==> src/rtl/merge_wrr_arbiter_if.sv <==
// Handshake bundle for the two-producer merge: L0/L1 valid/ready inputs and the
// registered output channel with its source tag.
interface merge_wrr_arbiter_if #(
    parameter int WIDTH = 4
);
    logic             l0_valid;
    logic [WIDTH-1:0] l0_data;
    logic             l0_ready;
    logic             l1_valid;
    logic [WIDTH-1:0] l1_data;
    logic             l1_ready;
    logic             r_valid;
    logic [WIDTH-1:0] r_data;
    logic             r_sel;
    logic             r_ready;

    modport slave (
        input  l0_valid, l0_data, l1_valid, l1_data, r_ready,
        output l0_ready, l1_ready, r_valid, r_data, r_sel
    );

    modport master (
        output l0_valid, l0_data, l1_valid, l1_data, r_ready,
        input  l0_ready, l1_ready, r_valid, r_data, r_sel
    );
endinterface

==> src/rtl/merge_wrr_arbiter.sv <==
// Two-input merge with weighted round-robin grant into a single output register.
// Define MERGE_WRR_STATS_EN to add saturating per-side transfer counters.
module merge_wrr_arbiter #(
    parameter int WIDTH = 4,
    parameter int W0    = 1,
    parameter int W1    = 1,
    parameter int CNT_W = 8
) (
    input  logic              clk,
    input  logic              rst_n,
    merge_wrr_arbiter_if.slave bus
`ifdef MERGE_WRR_STATS_EN
    ,
    output logic [15:0]       gnt0_cnt,
    output logic [15:0]       gnt1_cnt
`endif
);
    typedef enum logic {SEL_L0 = 1'b0, SEL_L1 = 1'b1} sel_e;

    localparam logic [CNT_W-1:0] W0_LAST = CNT_W'(W0 - 1);
    localparam logic [CNT_W-1:0] W1_LAST = CNT_W'(W1 - 1);

    sel_e             cur_q, cur_d, g, g_n;
    logic [CNT_W-1:0] cnt_q, cnt_d, w_last, c_eff;
    logic             r_valid_q, r_valid_d;
    logic             r_sel_q, r_sel_d;
    logic [WIDTH-1:0] r_data_q, r_data_d;
    logic             can_load, any_vld, xfer;

    always_comb begin
        can_load = !r_valid_q || bus.r_ready;
        any_vld  = bus.l0_valid || bus.l1_valid;
        if (bus.l0_valid && bus.l1_valid) g = cur_q;
        else if (bus.l1_valid)            g = SEL_L1;
        else                              g = SEL_L0;
        g_n    = (g == SEL_L0) ? SEL_L1 : SEL_L0;
        xfer   = rst_n && can_load && any_vld;
        w_last = (g == SEL_L1) ? W1_LAST : W0_LAST;
        // A grant to the non-current side starts a fresh burst, so it counts from 0.
        c_eff  = (g == cur_q) ? cnt_q : '0;
    end

    assign bus.l0_ready = xfer && (g == SEL_L0);
    assign bus.l1_ready = xfer && (g == SEL_L1);
    assign bus.r_valid  = r_valid_q;
    assign bus.r_data   = r_data_q;
    assign bus.r_sel    = r_sel_q;

    always_comb begin
        cur_d     = cur_q;
        cnt_d     = cnt_q;
        r_valid_d = r_valid_q;
        r_data_d  = r_data_q;
        r_sel_d   = r_sel_q;
        if (xfer) begin
            r_valid_d = 1'b1;
            r_data_d  = (g == SEL_L1) ? bus.l1_data : bus.l0_data;
            r_sel_d   = (g == SEL_L1);
            if (c_eff == w_last) begin
                cur_d = g_n;
                cnt_d = '0;
            end else begin
                cur_d = g;
                cnt_d = c_eff + CNT_W'(1);
            end
        end else if (r_valid_q && bus.r_ready) begin
            r_valid_d = 1'b0;
        end
    end

    always_ff @(posedge clk) begin
        if (!rst_n) begin
            cur_q     <= SEL_L0;
            cnt_q     <= '0;
            r_valid_q <= 1'b0;
            r_data_q  <= '0;
            r_sel_q   <= 1'b0;
        end else begin
            cur_q     <= cur_d;
            cnt_q     <= cnt_d;
            r_valid_q <= r_valid_d;
            r_data_q  <= r_data_d;
            r_sel_q   <= r_sel_d;
        end
    end

`ifdef MERGE_WRR_STATS_EN
    always_ff @(posedge clk) begin
        if (!rst_n) begin
            gnt0_cnt <= '0;
            gnt1_cnt <= '0;
        end else begin
            if (bus.l0_ready && gnt0_cnt != 16'hFFFF) gnt0_cnt <= gnt0_cnt + 16'd1;
            if (bus.l1_ready && gnt1_cnt != 16'hFFFF) gnt1_cnt <= gnt1_cnt + 16'd1;
        end
    end
`endif
endmodule

==> src/flat_wrapper.sv <==
// flat-port wrapper written by rule: the top's interface ports become plain ports
module merge_wrr_arbiter_flat 
#(
    parameter int WIDTH = 4,
    parameter int W0    = 1,
    parameter int W1    = 1,
    parameter int CNT_W = 8
)
  (clk, rst_n, bus_l0_valid, bus_l0_data, bus_l1_valid, bus_l1_data, bus_r_ready, bus_l0_ready, bus_l1_ready, bus_r_valid, bus_r_data, bus_r_sel);
  merge_wrr_arbiter_if #(.WIDTH(WIDTH)) bus_i ();
  input  logic clk;
  input  logic rst_n;
  input wire logic [$bits(bus_i.l0_valid)-1:0] bus_l0_valid;
  input wire logic [$bits(bus_i.l0_data)-1:0] bus_l0_data;
  input wire logic [$bits(bus_i.l1_valid)-1:0] bus_l1_valid;
  input wire logic [$bits(bus_i.l1_data)-1:0] bus_l1_data;
  input wire logic [$bits(bus_i.r_ready)-1:0] bus_r_ready;
  output wire logic [$bits(bus_i.l0_ready)-1:0] bus_l0_ready;
  output wire logic [$bits(bus_i.l1_ready)-1:0] bus_l1_ready;
  output wire logic [$bits(bus_i.r_valid)-1:0] bus_r_valid;
  output wire logic [$bits(bus_i.r_data)-1:0] bus_r_data;
  output wire logic [$bits(bus_i.r_sel)-1:0] bus_r_sel;
  assign bus_i.l0_valid = bus_l0_valid;
  assign bus_i.l0_data = bus_l0_data;
  assign bus_i.l1_valid = bus_l1_valid;
  assign bus_i.l1_data = bus_l1_data;
  assign bus_i.r_ready = bus_r_ready;
  assign bus_l0_ready = bus_i.l0_ready;
  assign bus_l1_ready = bus_i.l1_ready;
  assign bus_r_valid = bus_i.r_valid;
  assign bus_r_data = bus_i.r_data;
  assign bus_r_sel = bus_i.r_sel;
  merge_wrr_arbiter #(.WIDTH(WIDTH), .W0(W0), .W1(W1), .CNT_W(CNT_W)) u_core (.clk(clk), .rst_n(rst_n), .bus(bus_i));
endmodule
==> config.mk <==
export PLATFORM = asap7
export DESIGN_NAME = merge_wrr_arbiter_flat
export DESIGN_NICKNAME = d
export VERILOG_FILES = /design/src/rtl/merge_wrr_arbiter_if.sv /design/src/rtl/merge_wrr_arbiter.sv /design/src/flat_wrapper.sv
export SDC_FILE = /design/constraint.sdc
export NUM_CORES = 1
export LEC_CHECK = 0
export BUFFER_PORTS_ARGS = -buffer_cell BUFx2_ASAP7_75t_R
export CAP_MARGIN = 5
export CORE_AREA = 2.5 2.5 7.5 7.7
export CORNER = BC
export CTS_CLUSTER_SIZE = 10
export DETAILED_ROUTE_END_ITERATION = 16
export DIE_AREA = 0 0 10 10.2
export GPL_TIMING_DRIVEN = 0
export PLACE_DENSITY = 0.77
export RECOVER_POWER = 25
export SLEW_MARGIN = 10
export SYNTH_ARGS = -nofsm -noshare
export SYNTH_HDL_FRONTEND = slang
export SYNTH_SLANG_ARGS = --single-unit
==> constraint.sdc <==
# times in ps, capacitances in fF
create_clock -name clk -period 365 [get_ports clk]
set_input_delay 73 -clock clk [delete_from_list [all_inputs] [get_ports clk]]
set_output_delay 73 -clock clk [all_outputs]
set_load 1 [all_outputs]
==> asap7_excerpts/config.mk <==
# Some lines of asap7/config.mk
# The design's config.mk overrides what is set with ?=.
export DONT_USE_CELLS          = *x1p*_ASAP7* *xp*_ASAP7*
export DONT_USE_CELLS          += SDF* ICG*
export PLACE_DENSITY ?= 0.60
export MIN_ROUTING_LAYER       ?= M2
export MIN_CLK_ROUTING_LAYER   ?= M4
export MAX_ROUTING_LAYER       ?= M7
==> asap7_excerpts/tech.lef <==
# Some lines of asap7/lef/asap7_tech_1x_201209.lef
LAYER M1
  TYPE ROUTING ;
  DIRECTION VERTICAL ;
  PITCH 0.036 ;
  WIDTH 0.018 ;
END M1
LAYER M2
  TYPE ROUTING ;
  DIRECTION HORIZONTAL ;
  WIDTH 0.018 ;
  PITCH 0.045 0.036 ;
END M2
LAYER M3
  TYPE ROUTING ;
  DIRECTION VERTICAL ;
  PITCH 0.036 ;
  WIDTH 0.018 ;
END M3
LAYER M4
  TYPE ROUTING ;
  DIRECTION HORIZONTAL ;
  PITCH 0.048 ;
  WIDTH 0.024 ;
END M4
LAYER M5
  TYPE ROUTING ;
  DIRECTION VERTICAL ;
  PITCH 0.048 ;
  WIDTH 0.024 ;
END M5
LAYER M6
  TYPE ROUTING ;
  DIRECTION HORIZONTAL ;
  PITCH 0.064 ;
  WIDTH 0.032 ;
END M6
LAYER M7
  TYPE ROUTING ;
  DIRECTION VERTICAL ;
  PITCH 0.064 ;
  WIDTH 0.032 ;
  TYPE ROUTING ;
  DIRECTION VERTICAL ;
END M7
# Some lines of asap7/lef/asap7sc7p5t_28_R_1x_220121a.lef
SITE asap7sc7p5t
  CLASS CORE ;
  SIZE 0.054 BY 0.270 ;
END asap7sc7p5t
==> asap7_excerpts/setRC.tcl <==
# Some lines of asap7/setRC.tcl
# Resistance in kohm and capacitance in fF, per um of wire. Final timing uses extracted values instead.
set_layer_rc -layer M2 -resistance 4.62311E-02 -capacitance 1.84542E-01
set_layer_rc -layer M3 -resistance 3.63251E-02 -capacitance 1.53955E-01
set_layer_rc -layer M4 -resistance 2.03083E-02 -capacitance 1.89434E-01
set_layer_rc -layer M5 -resistance 1.93005E-02 -capacitance 1.71593E-01
set_layer_rc -layer M6 -resistance 1.18619E-02 -capacitance 1.76146E-01
set_layer_rc -layer M7 -resistance 1.25311E-02 -capacitance 1.47030E-01
set_wire_rc -signal -resistance 3.23151E-02 -capacitance 1.73323E-01
set_wire_rc -clock -resistance 5.13971E-02 -capacitance 1.44549E-01
==> asap7_excerpts/cells.lib <==
/* Excerpt of the cell library that the flow read, with its values unchanged. Cells: for some kinds
   of gate, the type with the most total area after synthesis (run 1). It also covers part of the
   worst setup path after layout (run 1). Some of that path's arcs have their delay table, with only
   the index points near the path's slews and loads. Where several tables fit an arc's edges, the
   slowest sets its delay; tables that set no delay on this path are left out. Units and nominal
   conditions, the same in each file, are given once. Everything else is left out. */
/* asap7/lib/NLDM/asap7sc7p5t_AO_RVT_FF_nldm_211120.lib.gz */
library (asap7sc7p5t_AO_RVT_FF_nldm_211120) {
  delay_model : table_lookup;
  capacitive_load_unit (1,ff);
  leakage_power_unit : "1pW";
  time_unit : "1ps";
  voltage_unit : "1V";
  nom_temperature : 0;
  nom_voltage : 0.77;
  operating_conditions (PVT_0P77V_0C) {
    process : 1;
    temperature : 0;
    voltage : 0.77;
  }
  cell (AO21x1_ASAP7_75t_R) {
    area : 0.08748;
    leakage_power () {
      value : 82.0151;
    }
    pin (Y) {
      direction : output;
      function : "(A1 * A2) + (B)";
    }
    pin (A1) {
      direction : input;
      capacitance : 0.620008;
    }
    pin (A2) {
      direction : input;
      capacitance : 0.634173;
    }
    pin (B) {
      direction : input;
      capacitance : 0.634463;
    }
  }
}
/* asap7/lib/NLDM/asap7sc7p5t_INVBUF_RVT_FF_nldm_220122.lib.gz */
library (asap7sc7p5t_INVBUF_RVT_FF_nldm_211120) {
  lu_table_template (delay_template_7x7_x1) {
    variable_1 : input_net_transition;
    variable_2 : total_output_net_capacitance;
  }
  cell (BUFx2_ASAP7_75t_R) {
    area : 0.0729;
    pin (Y) {
      direction : output;
      function : "A";
      timing () {
        related_pin : "A";
        timing_sense : positive_unate;
        timing_type : combinational;
        cell_rise (delay_template_7x7_x1) {
          index_1 ("5, 10, 20, 40");
          index_2 ("1.44, 2.88, 5.76, 11.52");
          values ( \
            "12.833, 15.1458, 19.2469, 27.0069", \
            "14.375, 16.6819, 20.7855, 28.5441", \
            "17.1077, 19.4002, 23.4934, 31.2509", \
            "20.8177, 23.184, 27.2907, 35.1222" \
          );
        }
      }
    }
    pin (A) {
      direction : input;
      capacitance : 0.577042;
    }
  }
}
/* asap7/lib/NLDM/asap7sc7p5t_OA_RVT_FF_nldm_211120.lib.gz */
library (asap7sc7p5t_OA_RVT_FF_nldm_211120) {
  lu_table_template (delay_template_7x7_x1) {
    variable_1 : input_net_transition;
    variable_2 : total_output_net_capacitance;
  }
  cell (OA21x2_ASAP7_75t_R) {
    area : 0.10206;
    pin (Y) {
      direction : output;
      function : "(A1 * B) + (A2 * B)";
      timing () {
        related_pin : "B";
        timing_sense : positive_unate;
        timing_type : combinational;
        when : "(A1 * !A2)";
        cell_rise (delay_template_7x7_x1) {
          index_1 ("10, 20, 40");
          index_2 ("1.44, 2.88, 5.76");
          values ( \
            "17.1387, 19.688, 24.067", \
            "18.9316, 21.4773, 25.8598", \
            "21.713, 24.3251, 28.7729" \
          );
        }
      }
    }
    pin (A1) {
      direction : input;
      capacitance : 0.618357;
    }
    pin (A2) {
      direction : input;
      capacitance : 0.64849;
    }
    pin (B) {
      direction : input;
      capacitance : 0.636321;
    }
  }
}
/* asap7/lib/NLDM/asap7sc7p5t_SIMPLE_RVT_FF_nldm_211120.lib.gz */
library (asap7sc7p5t_SIMPLE_RVT_FF_nldm_250407) {
  lu_table_template (delay_template_7x7) {
    variable_1 : input_net_transition;
    variable_2 : total_output_net_capacitance;
  }
  cell (AND2x2_ASAP7_75t_R) {
    area : 0.08748;
    cell_leakage_power : 91.3895;
    leakage_power () {
      value : 91.3895;
    }
    pin (Y) {
      direction : output;
      function : "(A * B)";
      timing () {
        related_pin : "A";
        timing_sense : positive_unate;
        timing_type : combinational;
        cell_rise (delay_template_7x7) {
          index_1 ("20, 40");
          index_2 ("1.44, 2.88, 5.76");
          values ( \
            "17.3846, 19.9057, 24.2429", \
            "19.8962, 22.4671, 26.8813" \
          );
        }
      }
    }
    pin (A) {
      direction : input;
      capacitance : 0.565527;
    }
    pin (B) {
      direction : input;
      capacitance : 0.577011;
    }
  }
}
/* asap7/lib/NLDM/asap7sc7p5t_SEQ_RVT_FF_nldm_220123.lib */
library (asap7sc7p5t_SEQ_RVT_FF_nldm_220123) {
  cell (DFFHQNx1_ASAP7_75t_R) {
    area : 0.2916;
    leakage_power () {
      value : 150.698;
    }
    pin (QN) {
      direction : output;
      function : "IQN";
    }
    pin (CLK) {
      direction : input;
      capacitance : 0.52201;
    }
    pin (D) {
      direction : input;
      capacitance : 0.62135;
    }
    ff (IQN,IQNN) {
      clocked_on : "CLK";
      next_state : "!D";
    }
  }
}
==> After elaboration in Yosys (flattened, before gate mapping) <==
Cells that the tools add are included.
{ "totals": {"reg_bits": 15, "out_inout_bits": 8, "in_bits": 13, "wordCells": 28} }
{ "op_classes": {"bitwise": 1, "eq_ne": 1, "mux": 9, "reduce_logical": 11, "n_addsub": 1} }
{ "op_table": {"columns": ["operator", "count"], "rows": [
  ["$mux 8", 2],
  ["$add 8x1->8 const B", 1],
  ["$logic_not 8->1", 1],
  ["$logic_and 1x1->1", 6],
  ["$mux 1", 6],
  ["$mux 4", 1],
  ["$logic_or 1x1->1", 2],
  ["$reduce_bool 2->1", 1],
  ["$eq 1x1->1", 1],
  ["$logic_not 1->1", 1],
  ["$not 1->1", 1]
]} }

==> Logic depth before layout (Yosys ltp) <==
Gate-level depths: netlist (run 1).
{ "depth": {"word_depth": 6, "mapped_depth": 6, "mapped_depth_nobuf": 5} }

==> Worst setup path after synthesis (run 1) <==
No wires, ideal clock.
{ "synth_timing": {"path_type": "input port to output port", "from": "input port bus_l0_valid", "to": "output port bus_l0_ready", "path_slack_ps": 144.4, "path_buffers": 2, "t_required_ps": 292.0, "stages": 4, "arrival_ps": 147.6, "path_cell_list": "BUFx2 > OA21x2 > BUFx6f > AND2x2"} }
{ "synth_via": {"elab_chain_len": 4, "elab_cells_between_ends": 6, "classes_between": "1 x mux; 1 x bitwise; 4 x reduce/logical"} }
{ "synth_rtl": {"columns": ["item", "line", "source"], "rows": [
  ["start, declared", "flat_wrapper.sv:13", "input wire logic [$bits(bus_i.l0_valid)-1:0] bus_l0_valid;"],
  ["$logic_and 1x1->1", "merge_wrr_arbiter.sv:33", "if (bus.l0_valid && bus.l1_valid) g = cur_q;"],
  ["$mux 1", "merge_wrr_arbiter.sv:33", null],
  ["$not 1->1", "merge_wrr_arbiter.sv:43", "assign bus.l0_ready = xfer && (g == SEL_L0);"],
  ["$logic_and 1x1->1 *", "merge_wrr_arbiter.sv:43", null],
  ["end, declared", "flat_wrapper.sv:18", "output wire logic [$bits(bus_i.l0_ready)-1:0] bus_l0_ready;"]
]} }
Every way passes the cells marked *; elsewhere a longest branch is shown, timed or not.

==> Final worst setup path (run 1) <==
{ "layout_timing": {"from": "input port rst_n", "to": "output port bus_l0_ready"} }
{ "layout_via": {"elab_chain_len": 3} }
{ "layout_rtl": {"columns": ["item", "line", "source"], "rows": [
  ["start, declared", "flat_wrapper.sv:12", "input logic rst_n;"],
  ["$logic_and 1x1->1 (2 in a row)", "merge_wrr_arbiter.sv:37", "xfer = rst_n && can_load && any_vld;"],
  ["$logic_and 1x1->1", "merge_wrr_arbiter.sv:43", null]
]} }
No other way between the ends.

==> Use of the excerpt's cells after synthesis (run 1) <==
{ "synth_cell_usage": {"columns": ["lib_cell", "count", "area_um2"], "rows": [
  ["DFFHQNx1", 15, 4.374],
  ["AO21x1", 13, 1.137],
  ["AND2x2", 10, 0.875],
  ["OA21x2", 6, 0.612],
  ["BUFx2", 5, 0.364],
  ["other types (17)", 58, 5.482],
  ["all cells", 107, 12.845]
]} }

==> Cell delays on the worst setup path of the routed design (run 1) <==
Extracted parasitics: loads include the wires, and delays are computed at the effective capacitance, not at the whole load.
{ "layout_path_start": {"path_type": "input port to output port", "port_arrival_ps": 73.0} }
{ "layout_arcs": {"columns": ["lib_cell", "arc", "edge_in_out", "wire_delay_in_ps", "in_slew_ps", "fanout", "load_cap_fF", "cell_delay_ps"], "rows": [
  ["BUFx2", "A->Y", "rise->rise", 0.0, 0.2, 7, 5.20, 16.4],
  ["OA21x2", "B->Y", "rise->rise", 0.5, 19.5, 2, 2.14, 20.0],
  ["OA21x2", "B->Y", "rise->rise", 0.1, 11.1, 5, 3.64, 21.0],
  ["BUFx2", "A->Y", "rise->rise", 0.1, 15.5, 10, 8.20, 24.9],
  ["AND2x2", "A->Y", "rise->rise", 0.8, 28.9, 1, 0.61, 17.0],
  ["BUFx2", "A->Y", "rise->rise", 0.0, 6.4, 1, 1.46, 13.2]
]} }
{ "layout_path_end": {"arrival_ps": 187.3, "t_required_ps": 292.0, "path_slack_ps": 104.7} }

==> flow_summary_export.csv, run 1 <==
group,metric,value,unit
global_routing,grt_max_degree,11,
global_routing,grt-ovfl-total,0,
sta,setup_viol,0,
sta,rsz0062_at_grt,"no",
global_routing,grt_pass1_wl,408,µm
sta,fmax,3840,MHz
yosys,syn_area,12.8,µm²
final_layout,layout.nets,144,
routing,drt_pre_antenna_iters,2,
sta,slew_viol_final,0,
clock_network,postCtsSetupBuffers,0,
setup_path,worstPathArrival,187,ps
final_layout,antennaDiodeCount,0,
clock_network,clock_path_buffers,2,
routing,via_per_inst,6.07,
power_and_ir_drop,power.leakage,9.60,nW
setup_path,criticalPathCategory,"in2out",
place,gp_congestion,0.480,
flow_run,maxCapViolCount,0,
floorplan,initial_core_util,0.538,
final_layout,finalCoreUtilization,0.649,
clock_network,cts-root-buf,"BUFx2",
setup_path,crit_path_end_kind,"output port",
clock_network,clkTransAtPathRegs,20,ps
routing,drc,0,
routing,drt_iter0_drc,21,
floorplan,num_rows,18,
final_layout,design_area,15.5,µm²
clock_network,cts_buffers,3,
yosys,ys_types,22,
yosys,async_reset_ff_frac,0,
yosys,synth_nets,120,
setup_path,crit_start,"rst_n",
routing,num_vias,1008,
setup_path,timing.critical_path.to,"bus_l0_ready",
yosys,yosys_warnings,1,
sta,tns,0,ps
final_layout,drive_gt1_frac,0.438,
sta,worst_slew_pin_slew,52.3,ps
routing,drt-m2-wl,92,µm
min_path,hp-class,"reg2reg",
setup_path,cp.required,292,ps
yosys,avgSynthCellArea,0.120,µm²
floorplan,num_io_pins,21,
yosys,post-synth-top-count-cell,"DFFHQNx1",
place,post-dp-hpwl,206,µm
yosys,yosys-top-cells-count,"15 x DFFHQNx1, 13 x AO21x1, 12 x INVx1",
clock_network,cts_tree,"done",
clock_network,insertion_delay,32,ps
power_and_ir_drop,powerDensity,8490,nW/µm²
sta,finalCritPeriodShare,0.713,
sta,timing.hold.ws,52.2,ps
routing,avgRoutedWirePerCell,1.55,µm
run_status,status,"completed",
yosys,ys_ff_latch,15,
floorplan,core_area,23.9,µm²
setup_path,worstReg2RegStart,"u_core.cur_q$_SDFFE_PN0P_",
place,io_buffers,19,
yosys,synth_area_leaders,"DFFHQNx1 34%, AO21x1 8.9%, AND2x2 6.8%",
sta,relSlewSlack,0.837,
power_and_ir_drop,peakVddDrop,4980,µV
global_routing,grt_pass1_vias,913,
yosys,synth.top_cell.area_share,0.341,
setup_path,setup.worst_path.start_class,"input pin",
final_layout,syn2layout_area_growth,20.7,%
yosys,yosys.area.top_type,"DFFHQNx1",
routing,m3_length,119,µm
clock_network,cts_sinks,15,
global_routing,track_usage,0.0309,
routing,m4_length,24,µm
floorplan,die_w,10,µm
place,dpl_cell_area,15.3,µm²
clock_network,ctsHoldBuffers,0,
yosys,syn_inst,107,
setup_path,path_max_fanout,10,
routing,wl,257,µm
setup_path,rr_endpoint,"u_core.cnt_q[5]$_SDFFE_PN0P_",
yosys,ys_seq_area_frac,0.341,
setup_path,worst-r2r-cell-count,5,
clock_network,post_cts_resized,0,
setup_path,reg2reg_slack,183,ps
final_layout,fillerInstances,147,
power_and_ir_drop,finalPower,0.000132,W
routing,drtAntennaViolNets,0,
sta,fin_crit,260,ps
sta,clock_skew,2.08,ps
floorplan,design.die.area,102,µm²
clock_network,htreeDepth,1,
floorplan,die-height,10.2,µm
yosys,ys.flop_type,"DFFHQNx1",
sta,final-hold-violation-count,0,
area by class of cell:
| class | count | area (µm²) | area share |
|---|---|---|---|
| Multi-Input combinational cell | 74 | 7.44 | 0.480 |
| Sequential cell | 15 | 4.37 | 0.282 |
| Timing Repair Buffer | 19 | 1.39 | 0.0894 |
| Tap cell | 36 | 1.05 | 0.0677 |
| Inverter | 12 | 0.525 | 0.0339 |
| Buffer | 6 | 0.437 | 0.0282 |
| Clock buffer | 4 | 0.292 | 0.0188 |
worst max-delay path, cell delays in order:
cell and delay, ps:
BUFx2 16, OA21x2 20, OA21x2 21, BUFx2 25, AND2x2 17, BUFx2 13
worst min path at each step:
stage,startpoint,to,slack (ps),cells after the start
floorplan,u_core.cnt_q[6]$_SDFFE_PN0P_,u_core.cnt_q[6]$_SDFFE_PN0P_,48,2
CTS,u_core.cnt_q[6]$_SDFFE_PN0P_,u_core.cnt_q[6]$_SDFFE_PN0P_,52,2
detailed placement,u_core.cnt_q[6]$_SDFFE_PN0P_,u_core.cnt_q[6]$_SDFFE_PN0P_,51,2
global placement,u_core.cnt_q[6]$_SDFFE_PN0P_,u_core.cnt_q[6]$_SDFFE_PN0P_,51,2
finish,u_core.cnt_q[6]$_SDFFE_PN0P_,u_core.cnt_q[6]$_SDFFE_PN0P_,52,2
global route,u_core.cnt_q[6]$_SDFFE_PN0P_,u_core.cnt_q[6]$_SDFFE_PN0P_,56,2
state kept, by name, indices dropped and copies added, names as in the netlist:
register            cells
u_core.cnt_q            8
u_core.bus.r_data       4
u_core.bus.r_sel        1
u_core.bus.r_valid      1
u_core.cur_q            1
through the flow:
step | setup WS [ps] | cells
after floorplan | 144 | 107
after global placement | 114 | 162
after detailed placement | 113 | 162
after CTS | 113 | 166
after global routing | 100 | 166
final | 105 | 166
cells in the final DEF (no fill, tap or decap):
master and count:
XNOR2x2 1, NAND2x1 8, INVx1 12, OAI21x1 5
AND2x2 10, AND3x1 1, AND2x4 1, XOR2x2 3
AND5x1 1, AO21x1 13, AOI21x1 2, OR4x1 2
OR3x1 5, OR5x1 2, OA21x2 6, OA211x2 5
BUFx2 29, DFFHQNx1 15, NOR2x1 3, OR2x2 2
AND4x1 4
cells by family (layout without fill, tap and decap cells):
kind of cell           after synthesis  in the layout  synth area share
AND/OR/NAND/NOR                     39             39             0.284
AO/OA/AOI/OAI                       31             31             0.245
buffers and inverters               18             41            0.0806
flip-flops                          15             15             0.341
XOR/XNOR                             4              4            0.0499
report_power, final:
| part | switching, W | internal [W] | leakage (nW) | total, W |
|---|---|---|---|---|
| Sequential | 0.00000226 | 0.0000647 | 2.44 | 0.0000670 |
| Clock | 0.0000201 | 0.0000146 | 0.174 | 0.0000347 |
| Combinational | 0.0000150 | 0.0000149 | 6.98 | 0.0000299 |
| Total | 0.0000373 | 0.0000943 | 9.60 | 0.000132 |
per-layer routing:
metal / up-vias / global-route usage / part of all wire
M7: - / 0 / 0
M6: 0 / 0 / 0
M1: 411 / - / -
M3: 49 / 0.0619 / 0.46
M5: 2 / 0.0144 / 0.078
M2: 527 / 0.0585 / 0.36
M4: 19 / 0.0154 / 0.093
No activity file was read; power rests on OpenSTA's default activity.
==> inputs of run 2 (changes only) <==
==> constraint.sdc (replaced) <==
# times in ps, capacitances in fF
create_clock -name clk -period 240 [get_ports clk]
set_input_delay 48 -clock clk [delete_from_list [all_inputs] [get_ports clk]]
set_output_delay 48 -clock clk [all_outputs]
set_load 1 [all_outputs]
==> run 2 against run 1 <==
Effect of this change: critical endpoint unchanged; combinational power increased by 55%; final area increased by 0.47%; non-clock buffer count unchanged.
==> flow_summary_export.csv, run 2 (synthesis gave the netlist of run 1 again) <==
group,metric,value,unit
global_routing,grt_pass1_vias,913,
routing,drt-m2-wl,92,µm
min_path,hp-class,"in2reg",
sta,clock_skew,2.08,ps
final_layout,antennaDiodeCount,0,
clock_network,ctsHoldBuffers,0,
routing,num_vias,1008,
min_path,worstHoldStart,"rst_n",
sta,fin_crit,216,ps
power_and_ir_drop,clkPwrFrac,0.263,
clock_network,insertion_delay,32,ps
setup_path,worst-r2r-cell-count,5,
routing,drc,0,
clock_network,htreeDepth,1,
setup_path,criticalPathCategory,"reg2out",
clock_network,clkTransAtPathRegs,19,ps
clock_network,post_cts_resized,0,
final_layout,largest-register,"u_core.cnt_q",
sta,relSlewSlack,0.838,
global_routing,grt-ovfl-total,0,
sta,rsz0062_at_grt,"no",
global_routing,grt_max_degree,11,
routing,via_per_inst,6.07,
floorplan,design.die.area,102,µm²
routing,drt_iter0_drc,26,
final_layout,syn2layout_area_growth,21.2,%
routing,m3_length,119,µm
floorplan,die-height,10.2,µm
sta,fmax,4630,MHz
global_routing,grt_pass1_wl,408,µm
floorplan,num_io_pins,21,
routing,drtAntennaViolNets,0,
setup_path,crit_family,"flip-flops",
power_and_ir_drop,switching_share,0.283,
final_layout,drive_gt1_frac,0.438,
clock_network,postCtsSetupBuffers,0,
sta,finalCritPeriodShare,0.900,
setup_path,worstPathArrival,168,ps
setup_path,setup.worst_path.start_class,"flip-flop",
setup_path,reg2reg_slack,58,ps
setup_path,path_max_fanout,10,
routing,m4_length,24,µm
power_and_ir_drop,powerDensity,12900,nW/µm²
power_and_ir_drop,internal_power,0.000144,W
final_layout,mostFrequentLayoutCells,"28 x BUFx2, 15 x DFFHQNx1, 13 x AO21x1",
clock_network,cts_sinks,15,
setup_path,rr_endpoint,"u_core.cnt_q[5]$_SDFFE_PN0P_",
setup_path,cp.required,192,ps
place,post-dp-hpwl,206,µm
setup_path,worstReg2RegStart,"u_core.cur_q$_SDFFE_PN0P_",
setup_path,crit_path_end_kind,"output port",
power_and_ir_drop,peakVddDrop,7580,µV
power_and_ir_drop,comb_power_share,0.230,
setup_path,cp_cell_sequence,"OA21x2 -> OA21x2 -> BUFx6f -> AND2x2 -> BUFx2",
sta,timing.hold.ws,46.6,ps
power_and_ir_drop,switchingPower,0.0000568,W
power_and_ir_drop,power.leakage,9.68,nW
floorplan,core_area,23.9,µm²
setup_path,crit_path_frequent_cell,"OA21x2",
routing,avgRoutedWirePerCell,1.54,µm
place,io_buffers,19,
sta,slew_viol_final,0,
routing,drt_pre_antenna_iters,2,
global_routing,track_usage,0.0309,
sta,worst_slew_pin_slew,52.0,ps
min_path,worstHoldEndpoint,"u_core.cur_q$_SDFFE_PN0P_",
floorplan,die_w,10,µm
routing,wl,256,µm
clock_network,cts_buffers,3,
final_layout,largest_reg_flops,8,
clock_network,clock_path_buffers,2,
final_layout,final_common_cell,"BUFx2",
run_status,status,"completed",
clock_network,cts_tree,"done",
setup_path,path_buf_inv,2,
final_layout,layout.nets,144,
setup_path,crit_start,"u_core.bus.r_valid$_SDFFE_PN0P_",
sta,setup_viol,0,
floorplan,initial_core_util,0.538,
sta,tns,0,ps
flow_run,maxCapViolCount,0,
floorplan,num_rows,18,
min_path,holdPathStages,4,
setup_path,cpMaxStageDelayCell,"DFFHQNx1",
clock_network,cts-root-buf,"BUFx2",
sta,final-hold-violation-count,0,
setup_path,slowest_delay,46,ps
power_and_ir_drop,power_frac_seq,0.507,
final_layout,finalCoreUtilization,0.652,
place,gp_congestion,0.480,
[run 2: cell count changes in the layout (fill, tap and decap cells not counted)]
cell and delta:
BUFx6f +1, BUFx2 -1
[run 2: how the worst max path moves through the flow]
stage | endpoint | slack, ps | depth (start not counted)
floorplan | u_core.cnt_q[5]$_SDFFE_PN0P_ | 64 | 5
global placement | bus_l0_ready | 39 | 6
detailed placement | bus_l0_ready | 38 | 6
CTS | bus_l0_ready | 23 | 5
global route | bus_l0_ready | 19 | 5
finish | bus_l0_ready | 24 | 5
[run 2: worst register-to-register path, stage delays in order, from the launching register on]
cell      delay, ps
DFFHQNx1         52
OR2x2            24
OAI21x1          22
OR5x1            39
XOR2x2           26
AND2x4           13
[run 2: metrics by stage]
step	setup WS, ps	std cells	area (µm²)	power [W]
floorplan	64.1	107	12.8	0.000139
global placement	38.7	162	15.3	0.000151
detailed placement	38.1	162	15.3	0.000152
CTS	23.3	166	15.6	0.000202
global route	19.2	166	15.6	0.000207
finish	24.0	166	15.6	0.000201
[run 2: cell type report]
type	count	area (µm²)
fill	147	8.31
clock buffer	4	0.292
inverter	12	0.525
timing repair buffer	19	1.39
buffer	6	0.510
multi-input combinational	74	7.44
sequential	15	4.37
tap	36	1.05
[run 2: metal layers]
layer / vias up / track usage / share of wire
M7: - / 0 / 0
M3: 47 / 0.0619 / 0.46
M2: 529 / 0.0585 / 0.36
M6: 0 / 0 / 0
M5: 2 / 0.0144 / 0.078
M4: 19 / 0.0154 / 0.094
M1: 411 / - / -
[run 2: power groups by stage]
stage / registers (W) / logic (W) / clock network, W
finish: 0.000102 / 0.0000462 / 0.0000528
global route: 0.000102 / 0.0000487 / 0.0000567
CTS: 0.000102 / 0.0000466 / 0.0000540
detailed placement: 0.000105 / 0.0000465 / 0
global placement: 0.000105 / 0.0000460 / 0
floorplan: 0.000105 / 0.0000340 / 0
==> inputs of run 3 (changes only) <==
--- a/config.mk
+++ b/config.mk
@@ -7,13 +7,13 @@
 export LEC_CHECK = 0
 export BUFFER_PORTS_ARGS = -buffer_cell BUFx2_ASAP7_75t_R
 export CAP_MARGIN = 5
-export CORE_AREA = 2.5 2.5 7.5 7.7
+export CORE_AREA = 2.5 2.5 8 8.2
 export CORNER = BC
 export CTS_CLUSTER_SIZE = 10
 export DETAILED_ROUTE_END_ITERATION = 16
-export DIE_AREA = 0 0 10 10.2
+export DIE_AREA = 0 0 10.5 10.7
 export GPL_TIMING_DRIVEN = 0
-export PLACE_DENSITY = 0.77
+export PLACE_DENSITY = 0.66
 export RECOVER_POWER = 25
 export SLEW_MARGIN = 10
 export SYNTH_ARGS = -nofsm -noshare
==> run 3 against run 2 <==
Effect of this change: non-clock buffer count is the same; hold slack got worse by 0.42 ps; sequential power is essentially flat; register-to-register slack barely moved; fmax is 0.53% lower; first-iteration DRC count down 27%; via count shrank 4.1%; count of clock-buffer cells in the layout unchanged; critical path depth stayed put; core utilization down 12 points; routed wire length increased by 2.0%; sequential share of layout area decreased by 0.21 points.
==> flow_summary_export.csv, run 3 (synthesis gave the netlist of run 1 again) <==
group,metric,value,unit
final_layout,drive_gt1_frac,0.438,
routing,top_layer_used,"M5",
global_routing,grt-ovfl-total,0,
sta,clock_skew,2.56,ps
setup_path,setup.worst_path.start_class,"flip-flop",
clock_network,cts_sinks,15,
global_routing,grt_max_degree,11,
setup_path,cp_cell_sequence,"OA21x2 -> OA21x2 -> BUFx6f -> AND2x2 -> BUFx2",
floorplan,die-height,10.7,µm
global_routing,grt_pass1_vias,907,
clock_network,cts_tree,"done",
global_routing,track_usage,0.0293,
sta,tns,0,ps
final_layout,largest-register,"u_core.cnt_q",
clock_network,clkTransAtPathRegs,20,ps
place,io_buffers,19,
min_path,hp-class,"in2reg",
routing,drtAntennaViolNets,0,
setup_path,cp.required,192,ps
clock_network,ctsHoldBuffers,0,
sta,rsz0062_at_grt,"no",
sta,slew_viol_final,0,
sta,worst_slack,22.9,ps
routing,via_per_inst,5.69,
place,dpl_worst_slack,36.9,ps
power_and_ir_drop,clkPwrFrac,0.267,
routing,wl,261,µm
routing,drc,0,
routing,drt_pre_antenna_iters,2,
routing,drt-m2-wl,100,µm
power_and_ir_drop,powerDensity,12900,nW/µm²
clock_network,cts-root-buf,"BUFx2",
global_routing,grt_pass1_wl,418,µm
setup_path,crit_path_frequent_cell,"OA21x2",
routing,num_vias,967,
place,gp_congestion,0.452,
routing,drt_iter0_drc,19,
setup_path,cpMaxStageDelayCell,"DFFHQNx1",
sta,final-hold-violation-count,0,
floorplan,initial_core_util,0.436,
final_layout,antennaDiodeCount,0,
power_and_ir_drop,internal_power,0.000144,W
power_and_ir_drop,power.leakage,9.68,nW
power_and_ir_drop,switching_share,0.287,
final_layout,final_common_cell,"BUFx2",
power_and_ir_drop,finalPower,0.000202,W
sta,relSlewSlack,0.838,
routing,m4_length,22,µm
place,post-dp-hpwl,207,µm
sta,fin_crit,217,ps
power_and_ir_drop,comb_power_share,0.229,
sta,setup_viol,0,
final_layout,syn2layout_area_growth,22.1,%
floorplan,die_w,10.5,µm
floorplan,num_io_pins,21,
clock_network,cts_buffers,3,
flow_run,maxCapViolCount,0,
clock_network,htreeDepth,1,
floorplan,design.die.area,112,µm²
clock_network,clock_path_buffers,2,
clock_network,postCtsSetupBuffers,0,
final_layout,largest_reg_flops,8,
routing,avgRoutedWirePerCell,1.54,µm
power_and_ir_drop,power_frac_seq,0.504,
setup_path,criticalPathCategory,"reg2out",
floorplan,num_rows,20,
final_layout,fillerInstances,187,
power_and_ir_drop,peakVddDrop,6400,µV
floorplan,core_area,29.5,µm²
clock_network,post_cts_resized,0,
final_layout,layout.nets,144,
sta,fmax,4610,MHz
setup_path,worstPathArrival,169,ps
setup_path,crit_path_end_kind,"output port",
sta,worst_slew_pin_slew,51.9,ps
sta,finalCritPeriodShare,0.905,
routing,m3_length,112,µm
setup_path,slowest_delay,46,ps
clock_network,insertion_delay,33,ps
run_status,status,"completed",
power_and_ir_drop,switchingPower,0.0000580,W
final_layout,mostFrequentLayoutCells,"28 x BUFx2, 15 x DFFHQNx1, 13 x AO21x1",
setup_path,path_max_fanout,10,
[run 3: cell type report]
| class | instances | area (µm²) | share of cell area |
|---|---|---|---|
| Buffer | 6 | 0.510 | 0.0325 |
| Clock buffer | 4 | 0.292 | 0.0186 |
| Inverter | 12 | 0.525 | 0.0335 |
| Multi-Input combinational cell | 74 | 7.44 | 0.474 |
| Sequential cell | 15 | 4.37 | 0.279 |
| Tap cell | 40 | 1.17 | 0.0743 |
| Timing Repair Buffer | 19 | 1.39 | 0.0883 |
[run 3: path summary, 6_finish.rpt]
check                                   from                      endpoint  slack [ps]  cells past startpoint
max reg2reg        u_core.cur_q$_SDFFE_PN0P_  u_core.cnt_q[5]$_SDFFE_PN0P_          58                      5
max          u_core.bus.r_valid$_SDFFE_PN0P_                  bus_l0_ready          23                      5
min                                    rst_n  u_core.cnt_q[0]$_SDFFE_PN0P_          46                      4
min reg2reg     u_core.cnt_q[6]$_SDFFE_PN0P_  u_core.cnt_q[6]$_SDFFE_PN0P_          52                      2
[run 3: through the flow]
step	hold WS (ps)	cells	util	area, µm²
finish	46.2	170	0.533	15.7
global route	45.6	170	0.533	15.7
CTS	45.6	170	0.533	15.7
detailed placement	51.6	166	0.523	15.4
global placement	51.0	166	0.523	15.4
floorplan	48.0	107	-	12.8
[run 3: layer usage]
| metal | up-vias | track usage |
|---|---|---|
| M7 | - | 0 |
| M4 | 19 | 0.0168 |
| M3 | 38 | 0.0512 |
| M1 | 411 | - |
| M2 | 499 | 0.0588 |
| M5 | 0 | 0.0180 |
| M6 | 0 | 0 |
[run 3: worst max-delay path, delay by kind of cell, from the launching register on]
family | cells | cell delay, ps
AOI/OAI and AO/OA | 2 | 44
DFF | 1 | 46
buffers and inverters | 2 | 31
and+or+nand+nor | 1 | 15
[run 3: power groups by stage]
stage	Clock, W	Combinational (W)	Sequential [W]
floorplan	0	0.0000340	0.000105
global placement	0	0.0000463	0.000105
detailed placement	0	0.0000466	0.000105
CTS	0.0000545	0.0000467	0.000102
global route	0.0000574	0.0000489	0.000102
finish	0.0000539	0.0000462	0.000102
